[config.mk]
export PLATFORM = ihp-sg13g2
export DESIGN_NAME = capture_compare_channel
export DESIGN_NICKNAME = d
export VERILOG_FILES = /design/src/rtl/capture_compare_channel.sv
export SDC_FILE = /design/constraint.sdc
export NUM_CORES = 1
export LEC_CHECK = 0
export ABC_AREA = 1
export BUFFER_PORTS_ARGS = -buffer_cell sg13g2_buf_2
export CAP_MARGIN = 20
export CORE_MARGIN = 25
export CORE_UTILIZATION = 35
export DETAILED_ROUTE_END_ITERATION = 12
export GPL_TIMING_DRIVEN = 0
export HOLD_SLACK_MARGIN = 0.02
export PLACE_DENSITY = 0.63
export SLEW_MARGIN = 20
export SYNTH_ARGS = -nofsm -noshare
export SYNTH_HDL_FRONTEND = slang
export SYNTH_SLANG_ARGS = --single-unit
[constraint.sdc]
create_clock -name clk_i -period 3 [get_ports clk_i]
set_clock_uncertainty 0.05 [all_clocks]
set_input_delay 0.15 -clock clk_i [delete_from_list [all_inputs] [get_ports clk_i]]
set_output_delay 0.15 -clock clk_i [all_outputs]
set_load 0.02 [all_outputs]
[src/rtl/capture_compare_channel.sv]
// capture_compare_channel: one timer capture/compare channel (output compare and input capture).
// Optional feature macro CC_DMA_REQ_EN: dma_req_o pulses for one cycle on every CCxIF set event.
module capture_compare_channel #(
    parameter int unsigned CNT_WIDTH = 32
) (
    input  logic                 clk_i,
    input  logic                 aresetn_i,
    input  logic [CNT_WIDTH-1:0] cnt_i,
    input  logic                 dir_i,
    input  logic                 uev_i,
    input  logic [1:0]           ccs_i,
    input  logic [2:0]           ocm_i,
    input  logic                 ocpe_i,
    input  logic                 ccp_i,
    input  logic                 cce_i,
    input  logic [3:0]           icf_i,
    input  logic [1:0]           icpsc_i,
    input  logic                 ti_i,
    input  logic [CNT_WIDTH-1:0] ccr_i,
    input  logic                 ccr_wr_i,
    input  logic                 ccif_clr_i,
    output logic [CNT_WIDTH-1:0] ccr_o,
    output logic                 ccif_o,
    output logic                 ccof_o,
    output logic                 oc_ref_o,
    output logic                 oc_o,
    output logic                 dma_req_o
);

    typedef enum logic [2:0] {
        OcmFrozen   = 3'b000,
        OcmSetMatch = 3'b001,
        OcmClrMatch = 3'b010,
        OcmToggle   = 3'b011,
        OcmForceLo  = 3'b100,
        OcmForceHi  = 3'b101,
        OcmPwm1     = 3'b110,
        OcmPwm2     = 3'b111
    } ocm_e;

    logic [CNT_WIDTH-1:0] ccr_q, ccr_d;
    logic [CNT_WIDTH-1:0] preload_q, preload_d;
    logic                 ccif_q, ccif_d;
    logic                 ccof_q, ccof_d;
    logic                 oc_ref_q, oc_ref_d;
    logic                 match_q;
    logic                 ti_s1_q, ti_s2_q;
    logic                 filt_q, filt_d;
    logic [3:0]           flt_cnt_q, flt_cnt_d;
    logic                 lvl_prev_q;
    logic [2:0]           psc_cnt_q, psc_cnt_d;
    logic [1:0]           ccs_q;
    logic [1:0]           icpsc_q;

    logic       oc_mode, ic_mode, cfg_chg;
    logic       match, pwm1_ref, oc_set;
    logic       flt_level, edge_det, capture, set_ev;
    logic [4:0] flt_cnt_inc;
    logic [2:0] psc_max;
    ocm_e       ocm;

    assign oc_mode = (ccs_i == 2'b00);
    assign ic_mode = (ccs_i == 2'b01);
    // Mode or prescaler reprogramming restarts edge counting and filtering from scratch.
    assign cfg_chg = (ccs_i != ccs_q) || (icpsc_i != icpsc_q);
    assign ocm     = ocm_e'(ocm_i);

    // ---------------- Output compare ----------------
    assign match    = (cnt_i == ccr_q);
    assign pwm1_ref = dir_i ? (cnt_i <= ccr_q) : (cnt_i < ccr_q);
    assign oc_set   = oc_mode && match && !match_q;

    always_comb begin
        oc_ref_d = oc_ref_q;
        if (oc_mode) begin
            case (ocm)
                OcmSetMatch: if (match) oc_ref_d = 1'b1;
                OcmClrMatch: if (match) oc_ref_d = 1'b0;
                OcmToggle:   if (match) oc_ref_d = !oc_ref_q;
                OcmForceLo:  oc_ref_d = 1'b0;
                OcmForceHi:  oc_ref_d = 1'b1;
                OcmPwm1:     oc_ref_d = pwm1_ref;
                OcmPwm2:     oc_ref_d = !pwm1_ref;
                default:     oc_ref_d = oc_ref_q;
            endcase
        end
    end

    // ---------------- Input capture ----------------
    assign flt_level   = (icf_i == 4'd0) ? ti_s2_q : filt_q;
    assign flt_cnt_inc = {1'b0, flt_cnt_q} + 5'd1;
    assign edge_det    = ccp_i ? (!flt_level && lvl_prev_q) : (flt_level && !lvl_prev_q);

    always_comb begin
        filt_d    = filt_q;
        flt_cnt_d = flt_cnt_q;
        if (icf_i == 4'd0) begin
            // Track the synchronizer so enabling the filter later starts from the true level.
            filt_d    = ti_s2_q;
            flt_cnt_d = 4'd0;
        end else if (ti_s2_q != filt_q) begin
            if (flt_cnt_inc >= {1'b0, icf_i}) begin
                filt_d    = ti_s2_q;
                flt_cnt_d = 4'd0;
            end else begin
                flt_cnt_d = flt_cnt_inc[3:0];
            end
        end else begin
            flt_cnt_d = 4'd0;
        end
        if (cfg_chg) flt_cnt_d = 4'd0;
    end

    always_comb begin
        case (icpsc_i)
            2'd0:    psc_max = 3'd0;
            2'd1:    psc_max = 3'd1;
            2'd2:    psc_max = 3'd3;
            default: psc_max = 3'd7;
        endcase
    end

    assign capture = ic_mode && edge_det && !cfg_chg && (psc_cnt_q == psc_max);

    always_comb begin
        psc_cnt_d = psc_cnt_q;
        if (cfg_chg) begin
            psc_cnt_d = 3'd0;
        end else if (ic_mode && edge_det) begin
            psc_cnt_d = capture ? 3'd0 : psc_cnt_q + 3'd1;
        end
    end

    // ---------------- CCR and flags ----------------
    always_comb begin
        ccr_d     = ccr_q;
        preload_d = preload_q;
        if (oc_mode) begin
            if (ocpe_i) begin
                // A same-cycle write lands in preload; the update takes the old preload value.
                if (uev_i)    ccr_d     = preload_q;
                if (ccr_wr_i) preload_d = ccr_i;
            end else if (ccr_wr_i) begin
                ccr_d = ccr_i;
            end
        end
        if (capture) ccr_d = cnt_i;
    end

    assign set_ev = oc_set || capture;

    always_comb begin
        ccif_d = ccif_q;
        ccof_d = ccof_q;
        if (set_ev) begin
            ccif_d = 1'b1;
        end else if (ccif_clr_i) begin
            ccif_d = 1'b0;
        end
        if (capture && ccif_q) begin
            ccof_d = 1'b1;
        end else if (ccif_clr_i && !capture) begin
            ccof_d = 1'b0;
        end
    end

    always_ff @(posedge clk_i or negedge aresetn_i) begin
        if (!aresetn_i) begin
            ccr_q      <= '0;
            preload_q  <= '0;
            ccif_q     <= 1'b0;
            ccof_q     <= 1'b0;
            oc_ref_q   <= 1'b0;
            match_q    <= 1'b0;
            ti_s1_q    <= 1'b0;
            ti_s2_q    <= 1'b0;
            filt_q     <= 1'b0;
            flt_cnt_q  <= 4'd0;
            lvl_prev_q <= 1'b0;
            psc_cnt_q  <= 3'd0;
            ccs_q      <= 2'b00;
            icpsc_q    <= 2'b00;
        end else begin
            ccr_q      <= ccr_d;
            preload_q  <= preload_d;
            ccif_q     <= ccif_d;
            ccof_q     <= ccof_d;
            oc_ref_q   <= oc_ref_d;
            match_q    <= oc_mode && match;
            ti_s1_q    <= ti_i;
            ti_s2_q    <= ti_s1_q;
            filt_q     <= filt_d;
            flt_cnt_q  <= flt_cnt_d;
            lvl_prev_q <= flt_level;
            psc_cnt_q  <= psc_cnt_d;
            ccs_q      <= ccs_i;
            icpsc_q    <= icpsc_i;
        end
    end

`ifdef CC_DMA_REQ_EN
    logic dma_q;

    always_ff @(posedge clk_i or negedge aresetn_i) begin
        if (!aresetn_i) begin
            dma_q <= 1'b0;
        end else begin
            dma_q <= set_ev;
        end
    end

    assign dma_req_o = dma_q;
`else
    assign dma_req_o = 1'b0;
`endif

    assign ccr_o    = ccr_q;
    assign ccif_o   = ccif_q;
    assign ccof_o   = ccof_q;
    assign oc_ref_o = oc_ref_q;
    assign oc_o     = cce_i ? (oc_ref_q ^ ccp_i) : 1'b0;

endmodule

# ---- Word level (Yosys, flattened, before mapping)
# Cells that the tools add are included.
# Widths: inputs -> output; s select.
dict set report classes {
  add_sub_neg 2
  order_cmp 3
  n_eq_ne 19
  n_mux 28
  n_bitwise 1
  n_reduce_logical 33
}
# op n
set ops {}
lappend ops {{$mux 32} 5}
lappend ops {{$eq 32x32->1} 1}
lappend ops {{$le 32x32->1} 1}
lappend ops {{$lt 32x32->1} 1}
lappend ops {{$mux 4} 4}
lappend ops {{$mux 1} 14}
lappend ops {{$eq 3x3->1 const B} 4}
lappend ops {{$reduce_bool 2->1} 6}
lappend ops {{$logic_and 1x1->1} 9}
lappend ops {{$mux 3} 3}
lappend ops {{$pmux 3 s3} 1}
lappend ops {{$logic_not 1->1} 7}
lappend ops {{$pmux 1 s7} 1}
lappend ops {{$reduce_bool 7->1} 1}
lappend ops {{$eq 3x2->1 const B} 2}
lappend ops {{$ne 2x2->1 const B} 3}
lappend ops {{$reduce_and 3->1} 2}
lappend ops {{$add 4x1->5 const B} 1}
lappend ops {{$ge 5x4->1} 1}
lappend ops {{$reduce_and 5->1} 1}
lappend ops {{$eq 2x1->1 const B} 2}
lappend ops {{$logic_not 2->1} 2}
lappend ops {{$logic_not 4->1} 1}
lappend ops {{$ne 2x2->1} 2}
lappend ops {{10 further kinds} 11}
dict set report totals {
  reg_bits 83
  inputBits 85
  output_inout_bits 37
  word_cells 100
}

# ---- Longest topological paths before layout
# Gate-level depths: netlist of the first run.
dict set report depth {
  ltp_word 12
  mapped_depth 17
  depth_no_buf 17
}

# ---- Least setup slack after synthesis of the first run
# OpenSTA, ideal clock, no wires.
dict set report synth_path {
  path_type {register to register}
  startpoint {reg ccr_q[26] (netlist: ccr_o[26])}
  endpoint {reg oc_ref_q (netlist: oc_ref_o)}
  setup_time_ns 0.118
  arrival_ns 1.085
  required_time_ns 2.832
  path_slack_ns 1.747
  stages_incl_launch_ff 15
  path_buffers 0
  period_less_slack_ns 1.253
  cell_sequence {dfrbpq_1 inv_1 nand2_1 o21ai_1 nor2_1 nor2b_1 nand2_1 nor2_1 nand3_1 nand2_1 nand2_1 nor2b_1 nand2_1 nor2b_1 nor2b_1}
}
dict set report synth_between {
  elab_chain_len 4
  elab_cells_between_ends 10
  cone_classes {order compare: 2; eq/ne: 4; mux: 2; reduce/logical: 2}
}
# item line_no
set synth_rtl {}
lappend synth_rtl {{start, declared} 41} ;# logic [CNT_WIDTH-1:0] ccr_q, ccr_d;
lappend synth_rtl {{start signal, assigned} 184} ;# ccr_q <= ccr_d;
lappend synth_rtl {{$lt 32x32->1 / $le 32x32->1 (equally long branches)} 70} ;# assign pwm1_ref = dir_i ? (cnt_i <= ccr_q) : (cnt_i < ccr_q);
lappend synth_rtl {{$mux 1} 70}
lappend synth_rtl {{$logic_not 1->1} 83} ;# OcmPwm2: oc_ref_d = !pwm1_ref;
lappend synth_rtl {{$pmux 1 s7} 76} ;# case (ocm)
lappend synth_rtl {{end signal, assigned} 188} ;# oc_ref_q <= oc_ref_d;
lappend synth_rtl {{end, declared} 45} ;# logic oc_ref_q, oc_ref_d;
# Parallel ways exist; a longest one is shown, timed or not.
# A chain may end at the register's enable or synchronous reset.

# ---- Worst setup path after layout of the first run
dict set report layout_path {
  startpoint {in ccs_i[1]}
  endpoint {reg ccr_q[3] (netlist: ccr_o[3])}
}
dict set report layout_between {
  elab_chain_len 7
  elab_cells_between_ends 13
  cone_classes {eq/ne: 3; mux: 1; reduce/logical: 9}
}
# item line_no
set layout_rtl {}
lappend layout_rtl {{start, declared} 11} ;# input logic [1:0] ccs_i,
lappend layout_rtl {{$ne 2x2->1} 65} ;# assign cfg_chg = (ccs_i != ccs_q) || (icpsc_i != icpsc_q);
lappend layout_rtl {{$logic_or 1x1->1} 65}
lappend layout_rtl {{$logic_not 1->1} 123} ;# assign capture = ic_mode && edge_det && !cfg_chg && (psc_cnt_q == psc_max);
lappend layout_rtl {{$logic_and 1x1->1 (2 in a row)} 123}
lappend layout_rtl {{$ne 3x2->1 (no line), or another cell as far along} -}
lappend layout_rtl {{$reduce_and 3->1 (no line)} -}
# Parallel ways exist; a longest one is shown, timed or not.

==> impl_metrics.toml, run 1 <==
[run_status]
status = "complete, but fails checks"
violations = "max-fanout violations"

[logic_synthesis]
yosysWarnings = 1
synth_xor_area_share_pct = 2.03
yosys.area_share.simple_pct = 22.3
synth_comb_area_leader = "simple AND/OR/NAND/NOR gates"
synth_cells = 636
syn_avg_cell_area_um2 = 13.5
synth_nets = 721
synth_largest_area_cell = "dfrbpq_1"
synthMuxAreaShare_pct = 0
yosysMostFrequentCell = "nand2_1"
ys_seq_area_share_pct = 47.4
synthTopCellsByArea = "dfrbpq_1 (47%), o21ai_1 (13%), nand2_1 (13%), inv_1 (6.2%), a22oi_1 (4.4%)"
synth_top_area_share_pct = 47.4
synth.distinct_cells = 26
synth_ff_type = "dfrbpq_1"
ys_seq_elements = 83
synth_common_cells = "nand2_1 (148), o21ai_1 (119), inv_1 (97)"
syn_area_um2 = 8580
synth_compound_area_share_pct = 18.5

[route]
drt_iter0_drc = 186
detail-route-antenna-nets = 0
wl_metal2_mm = 11.3
wl_metal4_um = 399
vias = 4825
wire_per_inst_um = 24.6
drtPass1Iterations = 4
vias_per_cell = 5.42
remaining_drc_errors = 0
totalWireLength_mm = 21.9
wl_metal3_mm = 10.2

[place]
dp_cells = 791
gp_congestion = 0.530
post-place-ws_ns = 1.16
io_buffer_count = 119
place_hpwl_mm = 17.3

[timing]
setup_ws_ns = 1.10
worst_pin_slew_ns = 0.417
grt_setup_unrepaired = "no"
post-route-period-util_pct = 63.3
fin_setup_tns_ns = 0
post-route-min-period_ns = 1.90
drv_fanout = 1
slew_headroom_pct = 83.4
clock.fmax_mhz = 527
whs_ns = 0.0419
finalSetupViolCount = 0
hold_viol = 0
final_max_slew_viol_count = 0

[setup_path]
path_buf_inv = 6
critPathRequiredTime_ns = 3.12
crit_family = "buffers and inverters"
crit_path_top_delay_cell = "nor4_1"
crit_path_max_fanout = 8
criticalPathCategory = "in2reg"
setup.worst_path.end_class = "flip-flop"
cp_common_cell = "buf_8"
cp-start-kind = "input port"
arrival_ns = 2.02
slowest_delay_ns = 0.38
cp_cell_sequence = "dlygate4sd3_1 > buf_2 > xor2_1 > nor4_1 > nand3_1 > nor2_2 > buf_8 > inv_8 > nand2_2 > buf_8 > buf_1 > o21ai_1"

[layout]
stdcell_count = 890
final_nets = 964
seqCellArea_um2 = 4070
multi_input_area_um2 = 3680
syn2layout_area_growth_pct = 38.3
num_antenna_cells = 0
drive_above_1_share_pct = 16.6
n_fill_cell = 1466

[clocking]
cts_buffers = 17
cts.sink_count = 83
cts_setup_buffers = 0
cts_tree = "built"
clk_latency_ns = 0.31
cts_resized = 0
worst_setup_hold_path_clk_slew_ns = 0.03
cts_buffer_depth = 2
h-tree-depth = 4
cts-root-buf = "buf_8"

[die]
die_x_um = 207
num_rows = 41
n_tap_cell = 0
coreArea_um2 = 24200
io_pins = 122
fp.dieH_um = 207
initial_core_util_pct = 35.5
die-area_um2 = 42700

[grt]
antenna_found_initial = 0
grt_pass1_wl_mm = 32.5
grt_pass1_vias = 4968
grt_overflow = 0
grt_max_degree = 17
track_usage_pct = 6.87

[power_and_ir_drop]
vdd_ir_drop_max_v = 0.00356
p_leak_nw = 843
seqPwrFrac_pct = 50.1
power_density_nw_per_um2 = 302
combinationalPowerShare_pct = 16.5
p_int_mw = 2.80
p_sw_share_pct = 21.6
power.share.clock_pct = 33.3
switchingPower_uw = 774

[run]
maxCapViolCount = 0

[hold_path]
min_path_type = "in2reg"
state kept, by name, indices dropped and copies added, names as in the netlist, 2 cells and up:
name       cells
ccr_o         32
ccs_q          2
flt_cnt_q      4
icpsc_q        2
preload_q     32
psc_cnt_q      3
placed cells by master (no fill, tap or decap), types with 5 or more instances in the layout:
| master | count |
|---|---|
| xor2_1 | 9 |
| inv_1 | 110 |
| buf_2 | 119 |
| buf_8 | 5 |
| nor2b_1 | 13 |
| nand2_1 | 148 |
| a21oi_1 | 14 |
| nand3_1 | 10 |
| buf_16 | 16 |
| nand2b_1 | 15 |
| nor2_1 | 45 |
| buf_1 | 55 |
| o21ai_1 | 119 |
| dfrbpq_1 | 83 |
| a22oi_1 | 35 |
| dlygate4sd3_1 | 69 |
per-stage QoR:
step,util [%],instance area [µm²],power (mW)
after floorplan,-,8580,2.12
after global placement,39.9,9660,2.33
after detailed placement,41.0,9920,2.34
after CTS,48.9,11800,3.60
after global routing,49.1,11900,3.72
final,49.1,11900,3.58
power groups by stage:
stage	logic, mW	clock network, mW	registers (mW)
floorplan	0.277	0	1.84
global placement	0.523	0	1.81
detailed placement	0.537	0	1.81
CTS	0.596	1.21	1.79
global route	0.660	1.25	1.81
finish	0.592	1.19	1.79
final cells by class:
class / count / area share, %
buffer: 26 / 2.32
multi-input combinational: 427 / 31.0
inverter: 99 / 4.66
sequential: 83 / 34.3
clock inverter: 13 / 0.596
clock buffer: 17 / 6.31
timing repair buffer: 224 / 20.8
tie: 1 / 0.0612
timing repair:
| item | CTS | global route |
|---|---|---|
| hold buffers | 67 | 2 |
| endpoints found under the setup margin | 0 | 0 |
| endpoints found under the hold margin | 68 | 2 |
tightest hold or removal path: stages:
cell and delay (ns):
buf_2 0.07, a22oi_1 0.06, o21ai_1 0.05
logic make-up (layout without fill, tap and decap cells):
kind of cell | count (synthesis) | in the layout
XOR/XNOR | 12 | 12
other | 1 | 1
AO/OA/AOI/OAI | 168 | 168
flip-flops | 83 | 83
AND/OR/NAND/NOR | 247 | 247
buffers and inverters | 125 | 379
metal layers:
layer	global-route usage, %	part of all wire (%)
Metal2	16.2	51
Metal3	11.7	47
Metal4	0	1.8
Metal5	0	0
worst paths after layout:
check	startpoint	to	slack, ns	cells past startpoint
min in group asynchronous	aresetn_i	preload_q[4]	0.21	2
hold reg to reg	ti_s1_q	ti_s2_q	0.14	0
hold / removal	cnt_i[25]	ccr_o[25]	0.04	3
max in group asynchronous	aresetn_i	ccs_q[1]	1.87	5
setup reg to reg	ccs_q[1]	ccr_o[3]	1.25	10
setup / recovery	ccs_i[1]	ccr_o[3]	1.10	12
Power figures use the tool's default switching activity.
==> inputs of run 2 (changes only) <==
--- a/config.mk
+++ b/config.mk
@@ -13,7 +13,7 @@
 export DETAILED_ROUTE_END_ITERATION = 12
 export GPL_TIMING_DRIVEN = 0
 export HOLD_SLACK_MARGIN = 0.02
-export PLACE_DENSITY = 0.63
+export PLACE_DENSITY = 0.65
 export SLEW_MARGIN = 20
 export SYNTH_ARGS = -nofsm -noshare
 export SYNTH_HDL_FRONTEND = slang
==> constraint.sdc (replaced) <==
create_clock -name clk_i -period 1.6 [get_ports clk_i]
set_clock_uncertainty 0.05 [all_clocks]
set_input_delay 0.08 -clock clk_i [delete_from_list [all_inputs] [get_ports clk_i]]
set_output_delay 0.08 -clock clk_i [all_outputs]
set_load 0.02 [all_outputs]
==> impl_metrics.toml, run 2 (synthesized netlist as in run 1, its figures left out) <==
[die]
die-area_um2 = 42700
io_pins = 122
num_rows = 41
die_x_um = 207
initial_core_util_pct = 35.5
n_tap_cell = 0
coreArea_um2 = 24200
fp.dieH_um = 207

[clocking]
cts-root-buf = "buf_8"
h-tree-depth = 4
cts.sink_count = 83
cts_buffers = 17
cts_tree = "built"
cts_buffer_depth = 2
worst_setup_hold_path_clk_slew_ns = 0.03
clk_latency_ns = 0.30

[timing]
whs_ns = 0.0352
worst_pin_slew_ns = 0.260
drv_fanout = 1
slew_headroom_pct = 89.6
final_max_slew_viol_count = 0
post-route-min-period_ns = 1.45
clock.fmax_mhz = 689
hold_viol = 0
finalSetupViolCount = 0
setup_ws_ns = 0.149
post-route-period-util_pct = 90.7
grt_setup_unrepaired = "no"

[setup_path]
crit_path_top_delay_cell = "dfrbpq_1"
cp_cell_sequence = "inv_1 > o21ai_1 > a21oi_1 > nand3b_1 > nor2_2 > buf_8 > inv_8 > nand2_2 > buf_8 > buf_2 > o21ai_1"
slowest_delay_ns = 0.19
crit_path_max_fanout = 8
critPathRequiredTime_ns = 1.73
cp-start-kind = "flip-flop"
criticalPathCategory = "reg2reg"
arrival_ns = 1.58
setup.worst_path.end_class = "flip-flop"

[grt]
track_usage_pct = 7.15
grt_overflow = 0
antenna_found_initial = 0
grt_pass1_wl_mm = 34.1
grt_pass1_vias = 5134
grt_max_degree = 17

[power_and_ir_drop]
p_int_mw = 5.26
p_sw_share_pct = 21.9
power.share.clock_pct = 33.4
combinationalPowerShare_pct = 16.7
seqPwrFrac_pct = 49.9
power_density_nw_per_um2 = 565
vdd_ir_drop_max_v = 0.0550
p_leak_nw = 848
switchingPower_mw = 1.48

[run_status]
status = "complete, but fails checks"
violations = "max-fanout violations"

[layout]
final_common_cell = "nand2_1"
num_antenna_cells = 0
finalCoreUtilization_pct = 49.4
final_cell_mix = "nand2_1 (146), buf_2 (125), o21ai_1 (119)"
syn2layout_area_growth_pct = 39.1
n_fill_cell = 1430
drive_above_1_share_pct = 17.7
final_nets = 968

[route]
drtPass1Iterations = 4
wire_per_inst_um = 25.2
totalWireLength_mm = 22.5
detail-route-antenna-nets = 0
vias = 4841
vias_per_cell = 5.41
drt_iter0_drc = 212
remaining_drc_errors = 0

[place]
io_buffer_count = 119
gp_congestion = 0.522
place_hpwl_mm = 17.4
post-place-ws_ns = -0.170

[run]
maxCapViolCount = 0

[hold_path]
min_path_type = "in2reg"
-- run 2: final cells by class --
cell class	count	area, µm²	area share [%]
tie	1	7.26	0.0608
buffer	26	276	2.31
inverter	99	553	4.64
sequential	83	4070	34.1
clock buffer	17	749	6.28
multi-input combinational	427	3700	31.0
timing repair buffer	228	2520	21.1
clock inverter	13	70.8	0.593
-- run 2: critical path: cells and delay by family (launching register included) --
| kind | cells | cell delay, ns |
|---|---|---|
| buffers and inverters | 5 | 0.43 |
| DFF | 1 | 0.19 |
| AOI/OAI and AO/OA | 3 | 0.34 |
| and+or+nand+nor | 3 | 0.34 |
-- run 2: what timing repair did --
action / 4_1_cts / 5_1_grt
setup buffers: 0 / 2
gates resized for setup: 3 / 7
endpoints found under the setup margin: 27 / 28
pin swaps: 0 / 2
cloned: 0 / 0
hold buffers: 70 / 0
hold endpoints to repair: 71 / 0
-- run 2: final timing paths --
| kind | from | to | slack [ns] | cells past startpoint |
|---|---|---|---|---|
| worst max-delay path | ti_s2_q | ccr_o[2] | 0.15 | 11 |
| worst min-delay path | ccs_i[0] | match_q | 0.04 | 3 |
| worst max register to register | ti_s2_q | ccr_o[2] | 0.15 | 11 |
| worst min register to register | ti_s1_q | ti_s2_q | 0.14 | 0 |
| max in group asynchronous | aresetn_i | ti_s2_q | 0.86 | 4 |
| min in group asynchronous | aresetn_i | preload_q[30] | 0.06 | 2 |
-- run 2: per-layer routing --
layer   part of all wire [%]  track usage, %  wire, µm  up-vias
Metal5                     0               0         0        -
Metal4                   1.3               0       282        0
Metal3                    47            12.2     10600       49
Metal2                    52            16.9     11700     2175
Metal1                     -               -         -     2617
-- run 2: power groups by stage --
stage	combinational, mW	sequential (mW)	clock, mW
finish	1.12	3.36	2.25
global route	1.26	3.39	2.37
CTS	1.13	3.36	2.28
detailed placement	1.01	3.39	0
global placement	0.979	3.38	0
floorplan	0.520	3.46	0
-- run 2: through the flow --
| stage | instance area, µm² | TNS [ns] | std cells | total power, mW |
|---|---|---|---|---|
| final | 11900 | 0 | 894 | 6.74 |
| after global routing | 11900 | 0 | 894 | 7.02 |
| after CTS | 11900 | 0 | 892 | 6.78 |
| after detailed placement | 9930 | -3.87 | 792 | 4.40 |
| after global placement | 9660 | 0 | 755 | 4.36 |
| after floorplan | 8580 | 0 | 636 | 3.98 |
